`src/rtl/game_controller.sv`:
```
// Pong game sequencer: splash / play / point-pause / game-over, with score keeping.
// Optional GAME_CTRL_AUTO_RESTART_EN returns from OVER to SPLASH after 4*PAUSE_FRAMES frames.
module game_controller #(
  parameter int unsigned WIN_SCORE    = 5,
  parameter int unsigned PAUSE_FRAMES = 60
) (
  input  logic       clk,
  input  logic       clr_n,
  input  logic       start,
  input  logic       goal_p1,
  input  logic       goal_p2,
  input  logic       frame_tick,
  output logic [2:0] score_1,
  output logic [2:0] score_2,
  output logic [1:0] cur_state,
  output logic       ball_reset,
  output logic       serve_dir,
  output logic       winner
);

  typedef enum logic [1:0] {
    SPLASH = 2'b00,
    PLAY   = 2'b01,
    POINT  = 2'b10,
    OVER   = 2'b11
  } state_t;

  localparam logic [2:0] WIN_VAL   = 3'(WIN_SCORE);
  localparam logic [7:0] PAUSE_VAL = 8'(PAUSE_FRAMES);
`ifdef GAME_CTRL_AUTO_RESTART_EN
  localparam logic [9:0] OVER_VAL  = 10'(4 * PAUSE_FRAMES);
`endif

  // Asserts asynchronously, releases on the first clk edge after clr_n rises.
  logic rst_n_q;
  always_ff @(posedge clk or negedge clr_n) begin
    if (!clr_n) rst_n_q <= 1'b0;
    else        rst_n_q <= 1'b1;
  end

  state_t     state_q, state_d;
  logic [2:0] score_1_q, score_1_d;
  logic [2:0] score_2_q, score_2_d;
  logic       ball_reset_q, ball_reset_d;
  logic       serve_dir_q, serve_dir_d;
  logic       winner_q, winner_d;
  logic [7:0] pause_cnt_q, pause_cnt_d;
  logic       start_q, goal_p1_q, goal_p2_q;
`ifdef GAME_CTRL_AUTO_RESTART_EN
  logic [9:0] over_cnt_q, over_cnt_d;
`endif

  logic       start_ev, p1_ev, p2_ev;
  logic [2:0] score_next;
  logic [7:0] pause_next;

  assign start_ev = start   & ~start_q;
  assign p1_ev    = goal_p1 & ~goal_p1_q;
  assign p2_ev    = goal_p2 & ~goal_p2_q;

  always_comb begin
    state_d      = state_q;
    score_1_d    = score_1_q;
    score_2_d    = score_2_q;
    ball_reset_d = 1'b0;
    serve_dir_d  = serve_dir_q;
    winner_d     = winner_q;
    pause_cnt_d  = pause_cnt_q;
    score_next   = '0;
    pause_next   = pause_cnt_q + 8'd1;
`ifdef GAME_CTRL_AUTO_RESTART_EN
    over_cnt_d   = over_cnt_q;
`endif

    case (state_q)
      SPLASH: begin
        score_1_d = '0;
        score_2_d = '0;
        if (start_ev) begin
          state_d      = PLAY;
          ball_reset_d = 1'b1;
        end
      end

      PLAY: begin
        // Simultaneous goals are a void rally: pause without scoring.
        if (p1_ev && p2_ev) begin
          state_d     = POINT;
          pause_cnt_d = '0;
        end else if (p1_ev || p2_ev) begin
          score_next  = p1_ev ? score_1_q + 3'd1 : score_2_q + 3'd1;
          serve_dir_d = p1_ev;
          if (p1_ev) score_1_d = score_next;
          else       score_2_d = score_next;
          if (score_next == WIN_VAL) begin
            state_d  = OVER;
            winner_d = p2_ev;
`ifdef GAME_CTRL_AUTO_RESTART_EN
            over_cnt_d = '0;
`endif
          end else begin
            state_d     = POINT;
            pause_cnt_d = '0;
          end
        end
      end

      POINT: begin
        if (frame_tick) begin
          pause_cnt_d = pause_next;
          if (pause_next == PAUSE_VAL) begin
            state_d      = PLAY;
            ball_reset_d = 1'b1;
          end
        end
      end

      OVER: begin
        if (start_ev) begin
          state_d   = SPLASH;
          score_1_d = '0;
          score_2_d = '0;
          winner_d  = 1'b0;
        end
`ifdef GAME_CTRL_AUTO_RESTART_EN
        else if (frame_tick) begin
          over_cnt_d = over_cnt_q + 10'd1;
          if (over_cnt_d == OVER_VAL) begin
            state_d   = SPLASH;
            score_1_d = '0;
            score_2_d = '0;
            winner_d  = 1'b0;
          end
        end
`endif
      end

      default: state_d = SPLASH;
    endcase
  end

  always_ff @(posedge clk or negedge rst_n_q) begin
    if (!rst_n_q) begin
      state_q      <= SPLASH;
      score_1_q    <= '0;
      score_2_q    <= '0;
      ball_reset_q <= 1'b0;
      serve_dir_q  <= 1'b0;
      winner_q     <= 1'b0;
      pause_cnt_q  <= '0;
      start_q      <= 1'b0;
      goal_p1_q    <= 1'b0;
      goal_p2_q    <= 1'b0;
`ifdef GAME_CTRL_AUTO_RESTART_EN
      over_cnt_q   <= '0;
`endif
    end else begin
      state_q      <= state_d;
      score_1_q    <= score_1_d;
      score_2_q    <= score_2_d;
      ball_reset_q <= ball_reset_d;
      serve_dir_q  <= serve_dir_d;
      winner_q     <= winner_d;
      pause_cnt_q  <= pause_cnt_d;
      start_q      <= start;
      goal_p1_q    <= goal_p1;
      goal_p2_q    <= goal_p2;
`ifdef GAME_CTRL_AUTO_RESTART_EN
      over_cnt_q   <= over_cnt_d;
`endif
    end
  end

  assign cur_state  = state_q;
  assign score_1    = score_1_q;
  assign score_2    = score_2_q;
  assign ball_reset = ball_reset_q;
  assign serve_dir  = serve_dir_q;
  assign winner     = winner_q;

endmodule
```
`config.mk`:
```
export PLATFORM = ihp-sg13g2
export DESIGN_NAME = game_controller
export DESIGN_NICKNAME = d
export VERILOG_FILES = /design/src/rtl/game_controller.sv
export SDC_FILE = /design/constraint.sdc
export NUM_CORES = 1
export LEC_CHECK = 0
export BUFFER_PORTS_ARGS = -buffer_cell sg13g2_buf_2
export CORE_MARGIN = 20
export CORE_UTILIZATION = 52
export DETAILED_ROUTE_END_ITERATION = 6
export GPL_TIMING_DRIVEN = 0
export PLACE_DENSITY = 0.84
export SETUP_SLACK_MARGIN = 0.5
export SKIP_LAST_GASP = 1
export SYNTH_ARGS = -nofsm -noshare
export SYNTH_HDL_FRONTEND = slang
export SYNTH_SLANG_ARGS = --single-unit
export TNS_END_PERCENT = 20
```
`constraint.sdc`:
```
create_clock -name clk -period 0.9 [get_ports clk]
set_input_delay 0.09 -clock clk [delete_from_list [all_inputs] [get_ports clk]]
set_output_delay 0.09 -clock clk [all_outputs]
set_load 0.005 [all_outputs]
```
`ihp-sg13g2_excerpts/config.mk`:
```
# Excerpt of ihp-sg13g2/config.mk
# The design's config.mk overrides what is set with ?=.
export DONT_USE_CELLS += \
sg13g2_lgcp_1 \
sg13g2_sighold \
sg13g2_slgcp_1 \
sg13g2_dfrbp_2
export MIN_ROUTING_LAYER    ?= Metal2
export MAX_ROUTING_LAYER    ?= Metal5
```
`ihp-sg13g2_excerpts/tech.lef`:
```
# Excerpt of ihp-sg13g2/lef/sg13g2_tech.lef
LAYER Metal1
  TYPE ROUTING ;
  DIRECTION HORIZONTAL ;
  PITCH 0.42 ;
  WIDTH 0.16 ;
END Metal1
LAYER Metal2
  TYPE ROUTING ;
  DIRECTION VERTICAL ;
  PITCH 0.48 ;
  WIDTH 0.20 ;
END Metal2
LAYER Metal3
  TYPE ROUTING ;
  DIRECTION HORIZONTAL ;
  PITCH 0.42 ;
  WIDTH 0.20 ;
END Metal3
LAYER Metal4
  TYPE ROUTING ;
  DIRECTION VERTICAL ;
  PITCH 0.48 ;
  WIDTH 0.20 ;
END Metal4
LAYER Metal5
  TYPE ROUTING ;
  DIRECTION HORIZONTAL ;
  PITCH 0.42 ;
  WIDTH 0.20 ;
END Metal5
# Excerpt of ihp-sg13g2/lef/sg13g2_stdcell.lef
SITE CoreSite
  CLASS CORE ;
  SIZE 0.48 BY 3.78 ;
END CoreSite
```
`ihp-sg13g2_excerpts/setRC.tcl`:
```
# Excerpt of ihp-sg13g2/setRC.tcl
# Resistance in kohm and capacitance in pF, per um of wire. Final timing uses extracted values instead.
set_layer_rc -layer Metal2 -resistance 2.53519E-03 -capacitance 1.69121E-04
set_layer_rc -layer Metal3 -resistance 1.54329E-03 -capacitance 1.82832E-04
set_layer_rc -layer Metal4 -resistance 6.31424E-04 -capacitance 1.66454E-04
set_layer_rc -layer Metal5 -resistance 6.84051E-04 -capacitance 8.57431E-05
set_wire_rc -signal -resistance 2.07259E-03 -capacitance 1.73072E-04
set_wire_rc -clock -resistance 2.48603E-03 -capacitance 1.44812E-04
```
`ihp-sg13g2_excerpts/cells.lib`:
```
/* An excerpt, not the whole library; the values are those that the flow read. It holds, for a
   selection of cell families, the type with the most instances after synthesis (run 1). Some cells
   of the worst setup path after layout (run 1) are included. Some of that path's arcs have their
   delay table, in full. Other cells, attributes and tables are omitted. */
/* ihp-sg13g2/lib/sg13g2_stdcell_typ_1p20V_25C.lib */
library (sg13g2_stdcell_typ_1p20V_25C) {
  delay_model : table_lookup;
  capacitive_load_unit (1,pf);
  leakage_power_unit : "1pW";
  time_unit : "1ns";
  voltage_unit : "1V";
  nom_temperature : 25;
  nom_voltage : 1.2;
  operating_conditions (sg13g2_stdcell_typ_1p20V_25C) {
    process : 1;
    temperature : 25;
    voltage : 1.2;
  }
  lu_table_template (TIMING_DELAY_7x7ds1) {
    variable_1 : input_net_transition;
    variable_2 : total_output_net_capacitance;
  }
  cell (sg13g2_a21oi_1) {
    area : 9.072;
    cell_leakage_power : 114.477;
    pin (Y) {
      direction : "output";
      function : "!((A1*A2)+B1)";
      max_capacitance : 0.3;
    }
    pin (A1) {
      direction : "input";
      capacitance : 0.00301392;
    }
    pin (A2) {
      direction : "input";
      capacitance : 0.00304949;
    }
    pin (B1) {
      direction : "input";
      capacitance : 0.00287829;
    }
  }
  cell (sg13g2_buf_16) {
    area : 45.36;
    pin (X) {
      direction : "output";
      function : "A";
      max_capacitance : 4.8;
      timing () {
        related_pin : "A";
        timing_sense : positive_unate;
        timing_type : combinational;
        cell_fall (TIMING_DELAY_7x7ds1) {
          index_1 ("0.0186, 0.0966, 0.174, 0.3294, 0.6408, 1.263, 2.5074");
          index_2 ("0.001, 0.3744, 0.624, 1.0368, 1.728, 2.88, 4.8");
          values ( \
            "0.0631229, 0.12956, 0.165312, 0.223308, 0.320019, 0.480939, 0.749005", \
            "0.100157, 0.167888, 0.203552, 0.261638, 0.358405, 0.519348, 0.78702", \
            "0.124746, 0.194519, 0.230303, 0.288416, 0.385101, 0.546034, 0.813954", \
            "0.160312, 0.234926, 0.270804, 0.328902, 0.425571, 0.586231, 0.854067", \
            "0.208986, 0.292811, 0.329244, 0.386726, 0.482565, 0.643289, 0.910704", \
            "0.26891, 0.367907, 0.406347, 0.464199, 0.560185, 0.719694, 0.985989", \
            "0.346639, 0.465055, 0.50836, 0.569306, 0.66554, 0.826143, 1.0922" \
          );
        }
      }
    }
    pin (A) {
      direction : "input";
      capacitance : 0.0170499;
    }
  }
  cell (sg13g2_dfrbpq_1) {
    area : 48.9888;
    cell_leakage_power : 510.516;
    pin (Q) {
      direction : "output";
      function : "IQ";
      max_capacitance : 0.3;
    }
    pin (CLK) {
      direction : "input";
      capacitance : 0.00276968;
    }
    pin (D) {
      direction : "input";
      capacitance : 0.00141962;
    }
    pin (RESET_B) {
      direction : "input";
      capacitance : 0.00508666;
    }
    ff (IQ,IQN) {
      clear : "RESET_B'";
      clocked_on : "CLK";
      next_state : "D";
    }
  }
  cell (sg13g2_dfrbpq_2) {
    area : 50.8032;
    pin (Q) {
      direction : "output";
      function : "IQ";
      max_capacitance : 0.6;
      timing () {
        related_pin : "CLK";
        timing_sense : non_unate;
        timing_type : rising_edge;
        cell_fall (TIMING_DELAY_7x7ds1) {
          index_1 ("0.0186, 0.0966, 0.174, 0.3294, 0.6408, 1.263, 2.5074");
          index_2 ("0.001, 0.0468, 0.078, 0.1296, 0.216, 0.36, 0.6");
          values ( \
            "0.166796, 0.229169, 0.264228, 0.321604, 0.417295, 0.576601, 0.841756", \
            "0.204373, 0.266674, 0.301771, 0.359087, 0.454836, 0.614001, 0.879566", \
            "0.229688, 0.291984, 0.327085, 0.384473, 0.480137, 0.639458, 0.904642", \
            "0.266348, 0.328652, 0.363775, 0.42114, 0.516847, 0.676008, 0.941281", \
            "0.317347, 0.379652, 0.414753, 0.472102, 0.567793, 0.727, 0.992259", \
            "0.386113, 0.448498, 0.483598, 0.540978, 0.636648, 0.795895, 1.06114", \
            "0.47277, 0.535037, 0.570129, 0.627507, 0.723248, 0.882508, 1.14765" \
          );
        }
      }
    }
    pin (CLK) {
      direction : "input";
      capacitance : 0.00277906;
    }
    pin (D) {
      direction : "input";
      capacitance : 0.00142328;
    }
    pin (RESET_B) {
      direction : "input";
      capacitance : 0.00513072;
    }
    ff (IQ,IQN) {
      clear : "RESET_B'";
      clocked_on : "CLK";
      next_state : "D";
    }
  }
  cell (sg13g2_nand4_1) {
    area : 10.8864;
    cell_leakage_power : 91.5718;
    pin (Y) {
      direction : "output";
      function : "!(A*B*C*D)";
      max_capacitance : 0.3;
      timing () {
        related_pin : "C";
        timing_sense : negative_unate;
        timing_type : combinational;
        cell_fall (TIMING_DELAY_7x7ds1) {
          index_1 ("0.0186, 0.0966, 0.174, 0.3294, 0.6408, 1.263, 2.5074");
          index_2 ("0.001, 0.0234, 0.039, 0.0648, 0.108, 0.18, 0.3");
          values ( \
            "0.0791897, 0.257114, 0.379621, 0.581898, 0.920276, 1.48483, 2.42468", \
            "0.10484, 0.287102, 0.410026, 0.612881, 0.951772, 1.51633, 2.45636", \
            "0.122763, 0.31317, 0.436788, 0.639716, 0.978718, 1.5433, 2.48382", \
            "0.149237, 0.359991, 0.487556, 0.692292, 1.03187, 1.59691, 2.53813", \
            "0.184844, 0.43981, 0.57861, 0.793643, 1.13878, 1.70466, 2.64554", \
            "0.231357, 0.56474, 0.728882, 0.968928, 1.3381, 1.91894, 2.86522", \
            "0.305536, 0.750595, 0.96008, 1.24848, 1.67121, 2.30329, 3.28792" \
          );
        }
      }
    }
    pin (A) {
      direction : "input";
      capacitance : 0.00287103;
    }
    pin (B) {
      direction : "input";
      capacitance : 0.00301034;
    }
    pin (C) {
      direction : "input";
      capacitance : 0.00302907;
    }
    pin (D) {
      direction : "input";
      capacitance : 0.00299934;
    }
  }
  cell (sg13g2_nor2_1) {
    area : 7.2576;
    cell_leakage_power : 82.9235;
    pin (Y) {
      direction : "output";
      function : "!(A+B)";
      max_capacitance : 0.3;
    }
    pin (A) {
      direction : "input";
      capacitance : 0.00304068;
    }
    pin (B) {
      direction : "input";
      capacitance : 0.00291906;
    }
  }
  cell (sg13g2_o21ai_1) {
    area : 9.072;
    cell_leakage_power : 126.64;
    pin (Y) {
      direction : "output";
      function : "!((A1+A2)*B1)";
      max_capacitance : 0.3;
    }
    pin (A1) {
      direction : "input";
      capacitance : 0.00337155;
    }
    pin (A2) {
      direction : "input";
      capacitance : 0.0033406;
    }
    pin (B1) {
      direction : "input";
      capacitance : 0.00320963;
    }
  }
}
```
### Use of the excerpt's cells after synthesis (run 1)

Instances and area:

| library cell | count | area of all instances (um2) |
|---|---|---|
| dfrbpq_1 | 23 | 1,126.7 |
| a21oi_1 | 17 | 154.2 |
| o21ai_1 | 15 | 136.1 |
| nand4_1 | 10 | 108.9 |
| nor2_1 | 9 | 65.3 |
| other types (25) | 77 | 836.3 |
| all cells | 151 | 2,427.6 |

### Slew, load and delay along the final worst setup path (run 1)

Extracted parasitics: loads include the wires, and delays are computed at the effective capacitance, not at the whole load.

| launch | value |
|---|---|
| kind | reg-to-reg |
| launch clock arrival | 0.1965 ns |

Arc by arc:

| library cell | timing arc | edges | input wire delay (ns) | slew at the input (ns) | load (pF) | cell delay (ns) |
|---|---|---|---|---|---|---|
| dfrbpq_2 | CLK -> Q | rise -> fall | 0.0000 | 0.0641 | 0.0063 | 0.1959 |
| nand2b_1 | A_N -> Y | fall -> fall | 0.0001 | 0.0243 | 0.0104 | 0.1052 |
| buf_8 | A -> X | fall -> fall | 0.0002 | 0.0721 | 0.0242 | 0.0967 |
| buf_16 | A -> X | fall -> fall | 0.0004 | 0.0260 | 0.0314 | 0.0720 |
| mux2_2 | S -> X | fall -> rise | 0.0002 | 0.0219 | 0.0305 | 0.1787 |
| buf_1 | A -> X | rise -> rise | 0.0004 | 0.0806 | 0.0110 | 0.1056 |
| nand4_1 | C -> Y | rise -> fall | 0.0001 | 0.0545 | 0.0081 | 0.1482 |
| nand3_1 | C -> Y | fall -> rise | 0.0001 | 0.1357 | 0.0026 | 0.0768 |

| at the end point | value |
|---|---|
| data arrival time | 1.1771 ns |
| data required time | 0.9828 ns |
| setup slack | -0.1943 ns |

==> results of run 1 <==
cell families (layout without fill, tap and decap cells):
group | count (synthesis) | count (layout) | share of synthesized area [%]
buffers and inverters | 14 | 74 | 5.61
AOI/OAI and AO/OA | 37 | 37 | 14.4
xor gates and xnor gates | 3 | 3 | 1.79
DFF | 23 | 23 | 46.4
other | 1 | 1 | 0.299
muxes | 6 | 6 | 4.56
and+or+nand+nor | 67 | 67 | 26.9
per-stage QoR:
stage               hold slack [ps]  setup TNS (ps)  cell area (um2)
finish                        -17.5           -2590             3140
global route                  -53.2           -3750             3140
CTS                           -31.8           -2250             3020
detailed placement              198           -4790             2670
global placement                193           -1620             2610
floorplan                       122           -36.5             2470
worst reg2reg max path, stage by stage, from the launching register on:
cell	delay, ps
sg13g2_dfrbpq_2	200
sg13g2_nand2b_1	110
sg13g2_buf_8	100
sg13g2_buf_16	70
sg13g2_mux2_2	180
sg13g2_buf_1	110
sg13g2_nand4_1	150
sg13g2_nand3_1	80
timing repair:
action	in CTS	in global routing
gates resized for setup	25	6
pin swaps	12	13
setup buffers	19	10
endpoints found under the hold margin	3	3
setup endpoints to repair	52	52
power by group:
group	internal [mW]	total, mW	switching, mW
Sequential	1.74	1.92	0.184
Combinational	0.740	1.46	0.715
Clock	0.127	0.345	0.218
Total	2.60	3.72	1.12
worst min path at each step:
| stage | start | to | slack, ps |
|---|---|---|---|
| global placement | goal_p1 | goal_p1_q | 190 |
| global route | goal_p2 | goal_p2_q | -50 |
| finish | goal_p2 | goal_p2_q | -20 |
| detailed placement | goal_p2 | goal_p2_q | 200 |
| CTS | goal_p2 | goal_p2_q | -30 |
| floorplan | goal_p1 | goal_p1_q | 120 |
synthesized netlist by cell type (2+ instances only):
cell type,number,area [um2]
sg13g2_nor3_1,6,54.4
sg13g2_and3_1,2,25.4
sg13g2_nor2b_1,4,36.3
sg13g2_nand2b_1,5,45.4
sg13g2_buf_8,2,47.2
sg13g2_nand2_1,6,43.5
sg13g2_inv_1,7,38.1
sg13g2_o21ai_1,15,136
sg13g2_nor2_1,9,65.3
sg13g2_buf_4,2,29.0
sg13g2_dfrbpq_1,23,1130
sg13g2_and2_1,3,27.2
sg13g2_nand3_1,10,90.7
sg13g2_xor2_1,3,43.5
sg13g2_mux2_1,5,90.7
sg13g2_buf_1,3,21.8
sg13g2_a21oi_1,17,154
sg13g2_or4_1,2,29.0
sg13g2_a22oi_1,3,32.5
sg13g2_nand4_1,10,109
sg13g2_nand3b_1,4,50.8
sg13g2_and4_1,2,29.0
final cells by class:
cell class	instances	share of cell area, %
multi-input combinational	113	38.6
clock buffer	6	1.68
tie	1	0.231
timing repair buffer	53	18.2
sequential	23	36.0
inverter	7	1.21
buffer	7	3.81
clock inverter	1	0.173
registers in the layout, summed over array words and instances (netlist names):
name and count:
ball_reset 1, pause_cnt_q 8, rst_n_q 1, winner 1, cur_state 2, serve_dir 1
goal_p2_q 1, start_q 1, score_2 3, score_1 3, goal_p1_q 1
metal layers:
metal	routed length (um)	GRT usage, %
Metal2	2540	14.8
Metal3	2290	9.57
Metal4	430	0.526
Metal5	36	0
==> results.cfg, run 1 <==
[worst_setup_path]
required_ps = 980
r2r-start = goal_p1_q
worst_setup_path_start_kind = register
critical_path.startpoint = goal_p1_q
criticalPathCategory = reg -> reg
crit_path_max_delay_family = simple AND/OR/NAND/NOR gates
count_of_buffer_and_inverter_cells_on_the_critical_path = 3
timing.critical_path.slowest_stage_cell = sg13g2_dfrbpq_2
timing.critical_path.cells = nand2b_1 -> buf_8 -> buf_16 -> mux2_2 -> buf_1 -> nand4_1 -> nand3_1
setup.worst_path.end_class = register
worst-path-max-fanout = 6
worstReg2RegEnd = pause_cnt_q[5]
setup.reg_to_reg.worst_slack_ps = -190
critical_path.max_stage_delay_ps = 200
critical_path.endpoint = pause_cnt_q[5]
reg2regPathDepth = 7
crit_cells = 7
arrival_ps = 1180

[cells_and_area]
layout.filler_cells = 186
syn2layout_area_growth_pct = 29.4
drive_gt1_share_pct = 27.0
diodes = 0
final_net_count = 217
multi_input_comb_area_um2 = 1210
fin_util_pct = 71.7
final-seq-area_um2 = 1130
most_frequent_standard_cell_in_the_layout_excluding_fill_and_tap_cells = sg13g2_buf_2
stdcell_count = 211
layout_common_cells = sg13g2_buf_2, sg13g2_buf_1, sg13g2_dfrbpq_1, sg13g2_o21ai_1, sg13g2_a21oi_1

[sta]
timing.final.crit_period_ps = 1090
whs_ps = -17.5
hold_viol = 3
finalSetupViolations = 17
slew_headroom_pct = 90.0
layout_worst_path_cycle_share_pct = 122
finalClockSkew_ps = 6.49
final_max_slew_viol_count = 0
timing_worst_slew_pin_value_ps = 250
drv_fanout = 0
post-route-worst-setup-slack_ps = -194
maximum_clock_frequency_mhz = 914
rsz0062_at_grt = yes

[synth]
ys_seq_area_share_pct = 46.4
post_synth_num_cell_types = 30
mappedNetlistNets = 157
ys_ff_latch = 23
syn_inst = 151
synth_top_flop_cell = sg13g2_dfrbpq_1
cell_area_after_technology_mapping_um2 = 2430
synth_warnings = 1
synth.avg_cell_area_um2 = 16.1

[floorplanning]
floorplan.core_area_um2 = 4380
floorplan.initialDensity_pct = 55.4
nWellTaps = 0
dieArea_um2 = 11700
die_w_um = 108
ioPinCount = 17
die_y_um = 108
fp-row-count = 17

[grt]
via_count_of_the_first_global_routing_pass = 1351
global_route.usage.total_pct = 6.03
grt_pass1_wl_mm = 8.01
largest_net_degree_at_the_start_of_global_routing = 9
antenna_found_initial = 0
grt_residual_overflow = 0

[placed_design]
placement.io_buffers = 16
hpwl_mm = 3.34
placed_cells = 175
placement.setup.worst_slack_ps = -390
gpl.final_weighted_congestion = 0.510

[routing]
routedWlPerCell_um = 25.1
total_via_count_in_the_routed_design = 1394
drc = 0
finalWirelength_mm = 5.30
postRouteAntennaNets = 0
dr.pass1.iters = 4
route.detailed.vias_per_inst = 6.61
detail_route.iter0.violations = 132

[clocking]
clock_tree.htree_level_count = 2
cts_tree = done
clock_tree.root_cell = sg13g2_buf_2
clock_latency_ps = 200
tritoncts.num_buffers = 5
cts.reportedPaths.clkPinSlew_ps = 70
clk_path_buf_depth = 2
clkSinkCount = 23

[outcome]
status = finished with violations
failing_checks = hold timing, setup timing

[power_and_ir_drop]
power.density_cell_area_nw_per_um2 = 1180
power.total_mw = 3.72
power.ir.vdd_worst_v = 0.00509
leakagePower_nw = 103

[job]
maxCapViolations = 0

[min_path]
worst_hold_path_type = in -> reg
whs_path_depth = 1
Power figures use the tool's default switching activity.
==> run 2, diff against run 1 <==
- PLACE_DENSITY: 0.84 -> 0.77
==> run 2 against run 1 <==
Fmax fell by 2.2%. The flow still finishes with violations (hold timing, setup timing). Worst setup slack worse by 24 ps. Register-to-register slack lost 20 ps. Sequential share of layout area about the same. Wire length rose by 4.5%. Critical endpoint is now winner. Clock skew rose by 12 ps. Clock power is 5% higher. First-iteration DRC count down 3.0%. Critical path depth grew 1. Sequential cell count is the same.
==> results.cfg, run 2 (synthesized netlist as in run 1, its figures left out) <==
[outcome]
status = finished with violations
failing_checks = hold timing, setup timing

[routing]
postRouteAntennaNets = 0
detail_route.iter0.violations = 128
routedWlPerCell_um = 25.7
wl_metal2_mm = 2.72
route.detailed.vias_per_inst = 6.90
dr.pass1.iters = 4
finalWirelength_mm = 5.53
routed-wl-metal4_um = 562
drc = 0
metal3_wirelength_mm = 2.24
total_via_count_in_the_routed_design = 1484

[cells_and_area]
most_frequent_standard_cell_in_the_layout_excluding_fill_and_tap_cells = sg13g2_buf_1
layout_common_cells = sg13g2_buf_1, sg13g2_buf_2, sg13g2_dfrbpq_1, sg13g2_o21ai_1, sg13g2_a21oi_1
stdcell_count = 215
drive_gt1_share_pct = 25.6
diodes = 0
largest-register = pause_cnt_q
fin_util_pct = 71.7
final_net_count = 220
largest_register_ff_count = 8
syn2layout_area_growth_pct = 29.3

[min_path]
worst_hold_path_type = in -> reg
hold_path_endpoint = start_q
whs_path_depth = 1
min-delay-start = start

[grt]
grt_pass1_wl_mm = 8.27
via_count_of_the_first_global_routing_pass = 1359
global_route.usage.total_pct = 6.16
grt_residual_overflow = 0
antenna_found_initial = 0
largest_net_degree_at_the_start_of_global_routing = 9

[floorplanning]
dieArea_um2 = 11700
floorplan.initialDensity_pct = 55.4
fp-row-count = 17
ioPinCount = 17
nWellTaps = 0
die_y_um = 108
die_w_um = 108
floorplan.core_area_um2 = 4380

[clocking]
tritoncts.num_buffers = 5
clock_latency_ps = 210
cts_tree = done
clock_tree.root_cell = sg13g2_buf_2
clkSinkCount = 23
clock_tree.htree_level_count = 2
clk_path_buf_depth = 2
cts.reportedPaths.clkPinSlew_ps = 80

[sta]
rsz0062_at_grt = yes
whs_ps = -14.9
fin_tns_setup_ps = -2720
timing.final.crit_period_ps = 1120
finalSetupViolations = 18
drv_fanout = 0
final_max_slew_viol_count = 0
layout_worst_path_cycle_share_pct = 124
maximum_clock_frequency_mhz = 894
hold_viol = 2
finalClockSkew_ps = 18.8
post-route-worst-setup-slack_ps = -218
slew_headroom_pct = 90.1
timing_worst_slew_pin_value_ps = 248

[power_and_ir_drop]
power.total_mw = 3.76
power.ir.vdd_worst_v = 0.0120
power.density_cell_area_nw_per_um2 = 1200
leakagePower_nw = 105

[placed_design]
placement.io_buffers = 16
gpl.final_weighted_congestion = 0.487
hpwl_mm = 3.63
placed_cells = 176

[worst_setup_path]
required_ps = 990
worstReg2RegEnd = winner
arrival_ps = 1210
setup.worst_path.end_class = register
worst_setup_path_start_kind = register
reg2regPathDepth = 8
criticalPathCategory = reg -> reg
r2r-start = goal_p1_q
worst-path-max-fanout = 3
setup.reg_to_reg.worst_slack_ps = -220

[job]
maxCapViolations = 0
-- run 2: what timing repair did --
action,CTS,global route
hold endpoints to repair,3,3
setup buffers,22,9
setup endpoints to repair,52,52
gates resized for setup,22,5
pin swaps,12,4
-- run 2: power breakdown --
part / total (mW) / internal [mW] / switching, mW
logic: 1.47 / 0.741 / 0.728
registers: 1.93 / 1.73 / 0.193
clock network: 0.362 / 0.139 / 0.222
-- run 2: per-layer routing --
metal | track usage, % | share of wire, %
Metal5 | 0 | 0.13
Metal4 | 0.243 | 10
Metal3 | 9.12 | 41
Metal2 | 16.3 | 49
-- run 2: metrics by stage --
step / setup WS (ps) / area (um2)
floorplan: -18.8 / 2470
finish: -218 / 3140
detailed placement: -371 / 2680
CTS: -184 / 3050
global placement: -230 / 2610
global route: -271 / 3140
-- run 2: critical path, stage by stage, from the launching register on --
cell and delay, ps:
sg13g2_dfrbpq_2 200, sg13g2_nand2b_1 110, sg13g2_buf_8 100, sg13g2_buf_16 70, sg13g2_mux2_2 150, sg13g2_buf_1 90, sg13g2_buf_1 70, sg13g2_and3_1 70
sg13g2_or4_1 150
-- run 2: worst max path at each step --
stage	to	start	cells after the start
after global placement	cur_state[0]	goal_p1	6
after CTS	pause_cnt_q[1]	goal_p1_q	7
after global routing	pause_cnt_q[7]	cur_state[0]	9
after detailed placement	cur_state[0]	goal_p1_q	6
final	winner	goal_p1_q	8
after floorplan	winner	goal_p1_q	5
-- run 2: cell type report --
cell class / instances / area (um2)
fillers: 178 / 1240
multi-input cells: 113 / 1210
flip-flops and latches: 23 / 1130
repair buffers: 56 / 564
plain buffers: 7 / 120
clock buffers: 7 / 59.9
inverters: 7 / 38.1
tie cells: 1 / 7.26
clock inverters: 1 / 5.44
==> run 3, diff against run 2 <==
- SETUP_SLACK_MARGIN: 0.5 -> unset
==> run 3 against run 2 <==
The run ends with setup timing unresolved. Combinational power is 7% lower. Critical path depth stayed put. Worst setup slack worse by 1.6 ps. Via count is 9.2% lower. Largest cell class unchanged. Sequential share of layout area is 1.4 points higher.
==> results.cfg, run 3 (synthesized netlist as in run 1, its figures left out) <==
[outcome]
status = finished with violations
failing_checks = setup timing

[worst_setup_path]
timing.critical_path.slowest_stage_cell = sg13g2_dfrbpq_2
r2r-start = cur_state[0]
setup.worst_path.end_class = register
reg2regPathDepth = 8
cp_common_cell = sg13g2_buf_2
arrival_ps = 1190
criticalPathCategory = reg -> reg
worstReg2RegEnd = cur_state[0]
timing.critical_path.cells = buf_8 -> buf_16 -> nand3b_1 -> buf_2 -> nor2_2 -> nand4_1 -> buf_2 -> a22oi_1
setup.reg_to_reg.worst_slack_ps = -220
worst_setup_path_start_kind = register
critical_path.max_stage_delay_ps = 200
worst-path-max-fanout = 6
required_ps = 970

[routing]
routedWlPerCell_um = 24.9
detail_route.iter0.violations = 176
finalWirelength_mm = 5.05
postRouteAntennaNets = 0
drc = 0
dr.pass1.iters = 4
route.detailed.vias_per_inst = 6.64
total_via_count_in_the_routed_design = 1348

[floorplanning]
dieArea_um2 = 11700
die_y_um = 108
nWellTaps = 0
die_w_um = 108
floorplan.initialDensity_pct = 55.4
floorplan.core_area_um2 = 4380
ioPinCount = 17
fp-row-count = 17

[cells_and_area]
syn2layout_area_growth_pct = 24.1
final_net_count = 210
largest-register = pause_cnt_q
drive_gt1_share_pct = 22.7
largest_register_ff_count = 8
most_frequent_standard_cell_in_the_layout_excluding_fill_and_tap_cells = sg13g2_buf_2
diodes = 0
layout_common_cells = sg13g2_buf_2, sg13g2_dfrbpq_1, sg13g2_buf_1, sg13g2_a21oi_1, sg13g2_o21ai_1

[clocking]
clock_tree.root_cell = sg13g2_buf_2
clk_path_buf_depth = 2
cts_tree = done
clkSinkCount = 23
cts.reportedPaths.clkPinSlew_ps = 70
clock_tree.htree_level_count = 2
clock_latency_ps = 210
tritoncts.num_buffers = 5

[placed_design]
gpl.final_weighted_congestion = 0.503
placement.io_buffers = 16
hpwl_mm = 3.56

[sta]
timing_worst_slew_pin_value_ps = 265
drv_fanout = 0
rsz0062_at_grt = yes
finalClockSkew_ps = 3.48
maximum_clock_frequency_mhz = 893
fin_tns_setup_ps = -2920
timing.final.crit_period_ps = 1120
slew_headroom_pct = 89.4
finalSetupViolations = 17
layout_worst_path_cycle_share_pct = 124
hold_viol = 0
final_max_slew_viol_count = 0
post-route-worst-setup-slack_ps = -220

[grt]
largest_net_degree_at_the_start_of_global_routing = 9
grt_residual_overflow = 0
via_count_of_the_first_global_routing_pass = 1286
grt_pass1_wl_mm = 8.01
antenna_found_initial = 0
global_route.usage.total_pct = 6.08

[power_and_ir_drop]
power.ir.vdd_worst_v = 0.00938
power.density_cell_area_nw_per_um2 = 1200
leakagePower_nw = 107
power.total_mw = 3.60

[min_path]
worst_hold_path_type = in -> async

[job]
maxCapViolations = 0
run 3: cell types whose count changed in the layout (fill, tap and decap cells not counted), sizes merged:
cell	delta
dlygate4sd3	+3
buf	-15
run 3: timing repair:
item | 4_1_cts | 5_1_grt
setup buffers | 14 | 4
cloned | 0 | 0
pin swaps | 4 | 5
gates resized for setup | 18 | 4
setup endpoints to repair | 19 | 18
hold buffers | 3 | 0
endpoints found under the hold margin | 3 | 0
run 3: stage by stage:
stage | setup WS (ps) | hold slack [ps] | utilization [%] | instance area, um2 | std cells
after floorplan | -18.8 | 122 | - | 2440 | 151
after global placement | -234 | 195 | 58.9 | 2580 | 167
after detailed placement | -401 | 196 | 60.4 | 2650 | 176
after CTS | -149 | 32.4 | 67.3 | 2950 | 199
after global routing | -265 | 2.38 | 68.8 | 3010 | 203
final | -220 | 36.7 | 68.8 | 3010 | 203
run 3: layer usage:
layer / part of all wire (%) / global-route usage, % / up-vias / wire (um)
Metal1: - / - / 666 / -
Metal2: 51 / 16.2 / 601 / 2600
Metal3: 41 / 9.06 / 81 / 2070
Metal4: 7.6 / 0 / 0 / 386
Metal5: 0 / 0 / - / 0
run 3: report_power, final:
group / total, mW / internal, mW / switching (mW)
sequential: 1.92 / 1.73 / 0.185
clock: 0.325 / 0.114 / 0.211
combinational: 1.36 / 0.698 / 0.664
run 3: how the worst max path moves through the flow:
stage,slack [ps],end,startpoint,depth (start not counted)
global placement,-230,cur_state[0],goal_p1,6
global route,-260,pause_cnt_q[1],cur_state[0],7
CTS,-150,cur_state[0],goal_p1_q,7
floorplan,-20,winner,goal_p1_q,5
finish,-220,cur_state[0],cur_state[0],8
detailed placement,-400,pause_cnt_q[0],cur_state[0],6
run 3: layout make-up:
class | instances | area [um2]
fill | 205 | 1370
clock inverter | 1 | 5.44
buffer | 7 | 111
clock buffer | 5 | 45.4
multi-input combinational | 113 | 1180
timing repair buffer | 46 | 492
sequential | 23 | 1130
tie | 1 | 7.26
inverter | 7 | 38.1
run 3: critical path, delay by kind of cell, from the launching register on:
| family | cells | cell delay [ps] |
|---|---|---|
| AND/OR/NAND/NOR | 3 | 300 |
| flip-flops | 1 | 200 |
| AO/OA/AOI/OAI | 1 | 100 |
| buffers and inverters | 4 | 380 |
